### config.mk
export PLATFORM = ihp-sg13g2
export DESIGN_NAME = timer_dev
export DESIGN_NICKNAME = d
export VERILOG_FILES = /design/src/rtl/timer_dev.sv
export SDC_FILE = /design/constraint.sdc
export NUM_CORES = 1
export LEC_CHECK = 0
export ABC_AREA = 1
export BUFFER_PORTS_ARGS = -buffer_cell sg13g2_buf_2
export CORE_MARGIN = 35
export CORE_UTILIZATION = 30
export CTS_CLUSTER_SIZE = 5
export DETAILED_ROUTE_END_ITERATION = 10
export PLACE_DENSITY_LB_ADDON = 0.2
export RECOVER_POWER = 50
export SYNTH_ARGS = -nofsm -noshare
export SYNTH_HDL_FRONTEND = slang
export SYNTH_SLANG_ARGS = --single-unit
export TNS_END_PERCENT = 100
### constraint.sdc
create_clock -name clk -period 4.6 [get_ports clk]
set_input_delay 0.46 -clock clk [delete_from_list [all_inputs] [get_ports clk]]
set_output_delay 0.46 -clock clk [all_outputs]
set_load 0.05 [all_outputs]
### src/rtl/timer_dev.sv
// Memory-mapped 32-bit down-counter timer with one-shot and auto-reload modes.
// The interrupt is IM-masked, and the pending flag is cleared by any CTRL write.
module timer_dev (
    input  logic        clk,
    input  logic        clr,
    input  logic [1:0]  addr,
    input  logic        we,
    input  logic [31:0] wdata,
    output logic [31:0] rdata,
    output logic        irq
);

    typedef enum logic [1:0] {
        S_IDLE,
        S_LOAD,
        S_CNT,
        S_INT
    } state_t;

    state_t      r_state;
    state_t      w_next;
    logic [3:0]  r_ctrl;
    logic [31:0] r_preset;
    logic [31:0] r_count;
    logic        r_pending;

    logic w_en;
    logic w_auto;
    logic w_zero;
    logic w_ctrl_wr;
    logic w_preset_wr;

    assign w_en        = r_ctrl[0];
    assign w_auto      = (r_ctrl[2:1] == 2'b01);
    assign w_zero      = (r_count == 32'd0);
    assign w_ctrl_wr   = we && (addr == 2'd0);
    assign w_preset_wr = we && (addr == 2'd1);

    always_comb begin
        w_next = r_state;
        case (r_state)
            S_IDLE:  if (w_en) w_next = S_LOAD;
            S_LOAD:  w_next = S_CNT;
            S_CNT: begin
                if (!w_en)
                    w_next = S_IDLE;
                else if (w_zero)
                    w_next = S_INT;
            end
            S_INT:   w_next = w_auto ? S_LOAD : S_IDLE;
            default: w_next = S_IDLE;
        endcase
    end

    always_ff @(posedge clk or posedge clr) begin
        if (clr)
            r_state <= S_IDLE;
        else
            r_state <= w_next;
    end

    // The CPU CTRL write is placed last so it overrides the hardware EN clear
    // and the pending set/clear on the same edge.
    always_ff @(posedge clk or posedge clr) begin
        if (clr) begin
            r_ctrl    <= 4'd0;
            r_preset  <= 32'd0;
            r_count   <= 32'd0;
            r_pending <= 1'b0;
        end else begin
            case (r_state)
                S_LOAD: r_count <= r_preset;
                S_CNT: begin
                    if (w_en) begin
                        if (w_zero)
                            r_pending <= 1'b1;
                        else
                            r_count <= r_count - 32'd1;
                    end
                end
                S_INT: begin
                    if (w_auto)
                        r_pending <= 1'b0;
                    else
                        r_ctrl[0] <= 1'b0;
                end
                default: ;
            endcase
            if (w_ctrl_wr) begin
                r_ctrl    <= wdata[3:0];
                r_pending <= 1'b0;
            end
            if (w_preset_wr)
                r_preset <= wdata;
        end
    end

    always_comb begin
        rdata = 32'd0;
        case (addr)
            2'd0:    rdata = {28'd0, r_ctrl};
            2'd1:    rdata = r_preset;
            2'd2:    rdata = r_count;
            default: rdata = 32'd0;
        endcase
    end

    assign irq = r_ctrl[3] & r_pending;

endmodule

==> impl_metrics.yaml, run 1 <==
run_status:
  status: "complete, but fails checks"
  violations: "max-fanout violations"
grt:
  grt_pass1_vias: 3841
  grt_use_total_pct: 4.34
  overflow: 0
  grt_pass1_wl_um: 25300
  grt_max_degree: 17
  antenna_found_initial: 0
synth:
  synth_top_area_share_pct: 46.7
  yosys-top-cells-area: "dfrbpq_1 47%, nand2_1 10%, o21ai_1 10%"
  yosysTopAreaCell: "dfrbpq_1"
  synthCells: 537
  ys_ff_latch: 71
  syn_nets: 574
  avgSynthCellArea_um2: 13.9
  yosysSeqAreaShare_pct: 46.7
  ys_warn_count: 1
  synth_area_um2: 7450
  ys_types: 25
hold_path:
  min_path_type: "reg2reg"
placement:
  port_buffers: 69
  dp_hpwl_um: 13400
  placedCellCount: 625
  pre_cts_ws_ns: 1.64
  place_congestion: 0.503
cts:
  clk_latency_ns: 0.30
  htreeDepth: 4
  cts_tree: "done"
  post_cts_resized: 0
  cts_buffer_depth: 2
  cts_buffers: 17
  cts_sinks: 71
  cts-root-buf: "buf_8"
  hold_buffers: 0
  clkSlewWorstSetupHoldPaths_ns: 0.03
  postCtsSetupBuffers: 0
finish:
  drive_gt1_share_pct: 14.0
  syn2layout_area_growth_pct: 17.5
  final_common_cell: "nand2_1"
  layout.cells.non_filler: 651
  mostFrequentLayoutCells: "107 x nand2_1, 88 x inv_1, 85 x o21ai_1"
  fin_nets: 681
  antenna_cells: 0
floorplanning:
  dieHeight_um: 228
  rows: 40
  nWellTaps: 0
  core-area_um2: 23800
  die_x_um: 228
  start_util_pct: 31.3
  io_pins: 70
  dieArea_um2: 51800
critical_path:
  crit_type: "reg2reg"
  worst_ep_required_time_ns: 4.76
  startpoint_type: "flip-flop"
  endpoint_kind: "flip-flop"
  critPathMaxFanout: 8
  arrival_ns: 3.07
timing:
  fmax_mhz: 344
  maxSlewHeadroom_pct: 84.8
  hold_slack_ns: 0.300
  fin_skew_ns: 0.0123
  setup_tns_ns: 0
  hold_viol_final: 0
  worst_slack_ns: 1.70
  rsz0062_at_grt: "false"
  drv_fanout: 1
  worst_slew_pin_slew_ns: 0.382
  drv_slew: 0
  finalCritPeriodShare_pct: 63.1
  setup_viol: 0
  period_minus_slack_ns: 2.90
power:
  p_leak_uw: 0.972
  ir_drop_mv: 10.1
  powerDensity_nw_per_um2: 296
  power_uw: 2590
drt:
  firstDrtPassIters: 4
  avgRoutedWirePerCell_um: 25.2
  drt_wl_total_um: 16400
  vias: 3591
  drc_errors: 0
  viasPerCell: 5.52
  drtIter0Drc: 171
  final_antenna_net_count: 0
run:
  max_cap_viol_count: 0
worst paths after layout:
kind,cells after the start,endpoint,slack [ns],start
worst max-delay path,15,r_count[10],1.70,r_count[0]
worst min-delay path,2,r_preset[27],0.30,r_preset[27]
worst max register to register,15,r_count[10],1.70,r_count[0]
worst min register to register,2,r_preset[27],0.30,r_preset[27]
max in group asynchronous,5,r_count[26],3.31,clr
min in group asynchronous,2,r_count[11],0.54,clr
worst max-delay path, stage by stage, from the launching register on:
cell,delay (ns)
dfrbpq_1,0.21
nor2_2,0.11
nand4_1,0.22
nor3_2,0.17
nand4_1,0.26
nor3_2,0.15
nand4_1,0.34
nor3_2,0.23
nand4_1,0.24
nand2_2,0.08
nand2_2,0.10
buf_1,0.12
buf_1,0.15
buf_1,0.16
buf_1,0.16
o21ai_1,0.09
logic make-up after synthesis:
| group | count (synthesis) | share of synthesized area (%) |
|---|---|---|
| buf+inv | 107 | 11.9 |
| mux | 5 | 1.22 |
| compound gates | 139 | 17.4 |
| simple gates | 211 | 22.0 |
| xor+xnor | 4 | 0.779 |
| flops | 71 | 46.7 |
stage by stage:
step	area, um^2	util [%]
3_5_place_dp	7970	33.5
3_3_place_gp	7970	33.5
2_1_floorplan	7450	-
4_1_cts	8760	36.8
6_report	8760	36.8
5_1_grt	8760	36.8
Yosys cell counts (all sizes together):
master  number
nand2      109
o21ai       85
inv         79
dfrbpq      71
nor2        68
a21oi       40
buf         28
nor3        11
nand3       10
a22oi        9
a21o         5
mux2         5
nand4        4
xnor2        4
and2         3
nand2b       3
nor4         2
nor2b        1
area by class of cell:
type | count | area [um^2]
clock inverter | 9 | 49.0
multi-input combinational | 359 | 3090
fill | 1613 | 15000
clock buffer | 17 | 749
timing repair buffer | 116 | 962
inverter | 79 | 430
sequential | 71 | 3480
power breakdown:
group	internal [uW]	switching [uW]
combinational	221	440
sequential	1100	83.5
clock	526	224
total	1850	747
per-layer routing:
metal / global-route usage, % / part of all wire (%) / wire, um
Metal2: 10.6 / 55 / 8980
Metal3: 7.12 / 45 / 7360
Metal4: 0 / 0.51 / 84
Metal5: 0 / 0 / 0
registers in the layout, indices dropped and copies added, names as in the netlist:
| register | cells |
|---|---|
| r_pending | 1 |
| r_preset | 32 |
| r_state | 2 |
| r_ctrl | 4 |
| r_count | 32 |
Note: power is estimated with default switching activity, not from simulation.
==> run 2, diff against run 1 <==
- clock period: 4.6 -> 2.46 ns (I/O delays scaled with it)
==> impl_metrics.yaml, run 2 (same netlist as run 1, synthesis figures left out) <==
hold_path:
  min_path_type: "in2reg"
timing:
  setup_viol: 0
  fin_skew_ns: 0.00589
  drv_slew: 0
  drv_fanout: 1
  setup_tns_ns: 0
  period_minus_slack_ns: 2.24
  fmax_mhz: 447
  maxSlewHeadroom_pct: 86.9
  finalCritPeriodShare_pct: 91.0
  worst_slew_pin_slew_ns: 0.329
  hold_viol_final: 0
run:
  max_cap_viol_count: 0
finish:
  syn2layout_area_growth_pct: 18.4
  fin_nets: 688
  reg.largest.list: "r_count (32), r_preset (32), r_ctrl (4)"
  mostFrequentLayoutCells: "107 x nand2_1, 88 x inv_1, 85 x o21ai_1"
  layout.cells.non_filler: 658
  final_common_cell: "nand2_1"
  final_core_util_pct: 37.1
  antenna_cells: 0
  drive_gt1_share_pct: 14.4
cts:
  clk_latency_ns: 0.29
  htreeDepth: 4
  clkSlewWorstSetupHoldPaths_ns: 0.03
  cts-root-buf: "buf_8"
  postCtsSetupBuffers: 0
  cts_tree: "done"
  cts_buffers: 17
  post_cts_resized: 0
  cts_buffer_depth: 2
  cts_sinks: 71
  hold_buffers: 0
power:
  ir_drop_mv: 11.4
  powerDensity_nw_per_um2: 550
  p_leak_uw: 0.977
floorplanning:
  start_util_pct: 31.3
  io_pins: 70
  rows: 40
  die_x_um: 228
  dieArea_um2: 51800
  nWellTaps: 0
  dieHeight_um: 228
  core-area_um2: 23800
critical_path:
  critPathMaxFanout: 8
  worst_ep_required_time_ns: 2.62
  arrival_ns: 2.40
  crit_type: "reg2reg"
  startpoint_type: "flip-flop"
  endpoint_kind: "flip-flop"
grt:
  overflow: 0
  grt_use_total_pct: 4.37
  antenna_found_initial: 0
  grt_pass1_vias: 3853
  grt_pass1_wl_um: 25700
  grt_max_degree: 17
drt:
  vias: 3684
  drtIter0Drc: 143
  firstDrtPassIters: 4
  viasPerCell: 5.60
  avgRoutedWirePerCell_um: 25.4
  drc_errors: 0
  drt_wl_total_um: 16700
  final_antenna_net_count: 0
run_status:
  violations: "max-fanout violations"
  status: "complete, but fails checks"
placement:
  place_congestion: 0.506
  port_buffers: 69
  dp_hpwl_um: 13600
  placedCellCount: 631
[run 2: cell count changes in the layout (fill, tap and decap cells not counted)]
cell,before,now
buf_4,0,2
buf_1,50,53
buf_2,66,68
[run 2: worst paths after layout]
| path | startpoint | endpoint | slack, ns | cells past startpoint |
|---|---|---|---|---|
| setup / recovery | r_count[0] | r_count[6] | 0.22 | 14 |
| hold reg to reg | r_preset[3] | r_preset[3] | 0.30 | 2 |
| min in group asynchronous | clr | r_preset[22] | 0.44 | 3 |
| max in group asynchronous | clr | r_state[1] | 1.46 | 5 |
| hold / removal | wdata[6] | r_preset[6] | 0.13 | 3 |
| setup reg to reg | r_count[0] | r_count[6] | 0.22 | 14 |
[run 2: metal layers]
layer	share of wire, %	wire length (um)	global-route usage (%)	vias to the layer above
Metal3	45	7530	7.12	39
Metal5	0	0	0	-
Metal2	54	8960	10.6	1637
Metal1	-	-	-	2008
Metal4	1.2	202	0.0499	0
[run 2: area by class of cell]
| type | count | area, um^2 |
|---|---|---|
| fill | 1585 | 15000 |
| clock buffer | 17 | 749 |
| sequential | 71 | 3480 |
| inverter | 79 | 430 |
| multi-input combinational | 359 | 3090 |
| timing repair buffer | 123 | 1030 |
| clock inverter | 9 | 49.0 |
[run 2: through the flow]
stage	total power [uW]	setup WS, ns	cell area (um^2)	hold WS, ns
after global routing	5120	-0.0453	8830	0.0973
after global placement	3460	0.272	8020	0.291
after detailed placement	3480	0.133	8020	0.293
after floorplan	3310	0.486	7450	0.270
after CTS	4900	0.122	8820	0.107
final	4860	0.221	8830	0.130
[run 2: power by group]
part	total [uW]	internal (uW)	switching, uW
logic	1250	416	833
clock network	1390	982	412
registers	2210	2060	157
[run 2: worst max-delay path, cell delays in order (launching register included)]
cell	delay [ns]
dfrbpq_1	0.22
nor2_2	0.11
nand4_1	0.16
nor3_2	0.15
nand4_1	0.13
buf_4	0.11
nor3_2	0.11
nand4_1	0.19
nor3_2	0.12
nand4_1	0.20
nand2_2	0.07
nand2_2	0.09
buf_1	0.17
buf_1	0.17
o21ai_1	0.12
==> run 3, diff against run 2 <==
- clock period: 2.46 -> 2.57 ns (I/O delays scaled with it)
==> impl_metrics.yaml, run 3 (same netlist as run 1, synthesis figures left out) <==
run_status:
  status: "complete, but fails checks"
  violations: "max-fanout violations"
critical_path:
  reg2reg_to: "r_count[16]"
  crit_slowest_cell: "dfrbpq_1"
  endpoint_kind: "flip-flop"
  startpoint_type: "flip-flop"
  rrSetupSlack_ns: 0.28
  slowest_delay_ns: 0.21
  regToRegStartpoint: "r_count[0]"
  path_common_cell: "nand4_1"
  critPathLaunch: "r_count[0]"
  critPathCapture: "r_count[16]"
  r2r_cells: 15
  arrival_ns: 2.44
  critPathMaxFanout: 8
  worst_ep_required_time_ns: 2.72
  crit_chain: "nor2_2 > nand4_1 > nor3_2 > nand4_1 > buf_4 > nor3_2 > nand4_1 > buf_2 > nor3_2 > nand4_1 > nand2_2 > nand2_2 > buf_1 > buf_1 > o21ai_1"
  crit_type: "reg2reg"
cts:
  clkSlewWorstSetupHoldPaths_ns: 0.03
  cts_buffer_depth: 2
  cts-root-buf: "buf_8"
  postCtsSetupBuffers: 0
  hold_buffers: 0
  cts_sinks: 71
  post_cts_resized: 0
  clk_latency_ns: 0.29
  htreeDepth: 4
  cts_tree: "done"
  cts_buffers: 17
timing:
  worst_slew_pin_slew_ns: 0.313
  setup_viol: 0
  worst_slack_ns: 0.282
  setup_tns_ns: 0
  drv_slew: 0
  maxSlewHeadroom_pct: 87.5
  fmax_mhz: 437
  hold_viol_final: 0
  hold_slack_ns: 0.140
  drv_fanout: 1
  rsz0062_at_grt: "false"
  finalCritPeriodShare_pct: 89.0
  period_minus_slack_ns: 2.29
  fin_skew_ns: 0.00484
grt:
  antenna_found_initial: 0
  grt_pass1_vias: 3813
  grt_max_degree: 17
  overflow: 0
  grt_use_total_pct: 4.34
  grt_pass1_wl_um: 25400
placement:
  pre_cts_ws_ns: 0.185
  port_buffers: 69
  postPlaceCellArea_um2: 8040
  place_congestion: 0.507
  dp_hpwl_um: 13600
floorplanning:
  nWellTaps: 0
  dieArea_um2: 51800
  core-area_um2: 23800
  start_util_pct: 31.3
  rows: 40
  dieHeight_um: 228
  die_x_um: 228
  io_pins: 70
finish:
  mostFrequentLayoutCells: "107 x nand2_1, 88 x inv_1, 85 x o21ai_1"
  drive_gt1_share_pct: 14.2
  antenna_cells: 0
  multi_input_area_um2: 3090
  fin_nets: 694
  seqCellArea_um2: 3480
  fin_area_um2: 8860
  reg.largest.list: "r_count (32), r_preset (32), r_ctrl (4)"
  fill_cells: 1592
  syn2layout_area_growth_pct: 18.9
  final_common_cell: "nand2_1"
drt:
  drtIter0Drc: 175
  drt_wl_total_um: 16800
  firstDrtPassIters: 4
  vias: 3698
  viasPerCell: 5.57
  avgRoutedWirePerCell_um: 25.4
  drc_errors: 0
  final_antenna_net_count: 0
power:
  ir_drop_mv: 5.87
  powerDensity_nw_per_um2: 525
  p_leak_uw: 0.972
run:
  max_cap_viol_count: 0
hold_path:
  min_path_type: "in2reg"
==> run 3: stage by stage <==
stage | power [uW] | utilization [%] | std cells
after floorplan | 3170 | - | 537
after global placement | 3330 | 33.8 | 635
after detailed placement | 3340 | 33.8 | 635
after CTS | 4690 | 37.1 | 661
after global routing | 4900 | 37.2 | 664
final | 4650 | 37.2 | 664
==> run 3: worst min-delay path by stage <==
stage / startpoint / end / slack, ns / cells after the start
2_1_floorplan: r_pending / r_pending / 0.27 / 2
3_3_place_gp: r_preset[27] / r_preset[27] / 0.29 / 2
3_5_place_dp: r_pending / r_pending / 0.29 / 2
4_1_cts: wdata[6] / r_preset[6] / 0.12 / 3
5_1_grt: wdata[6] / r_preset[6] / 0.12 / 3
6_report: wdata[7] / r_preset[7] / 0.14 / 3
==> run 3: worst max-delay path, delay by kind of cell (launching register included) <==
kind	cells	cell delay, ns
and+or+nand+nor	10	1.22
buffers and inverters	4	0.58
DFF	1	0.21
AOI/OAI and AO/OA	1	0.13
==> run 3: final cells by class <==
cell class / count / area share, %
Inverter: 79 / 4.85
Timing Repair Buffer: 129 / 12.0
Clock buffer: 17 / 8.45
Sequential cell: 71 / 39.2
Clock inverter: 9 / 0.553
Multi-Input combinational cell: 359 / 34.9
==> run 3: power breakdown <==
group | internal (uW) | switching [uW]
sequential | 1970 | 153
combinational | 402 | 792
clock | 940 | 394
total | 3310 | 1340
==> run 3: layer usage <==
metal	GRT usage [%]	up-vias	wire length, um
Metal1	-	2027	-
Metal2	10.7	1636	9170
Metal3	7.02	35	7500
Metal4	0	0	168
Metal5	0	-	0
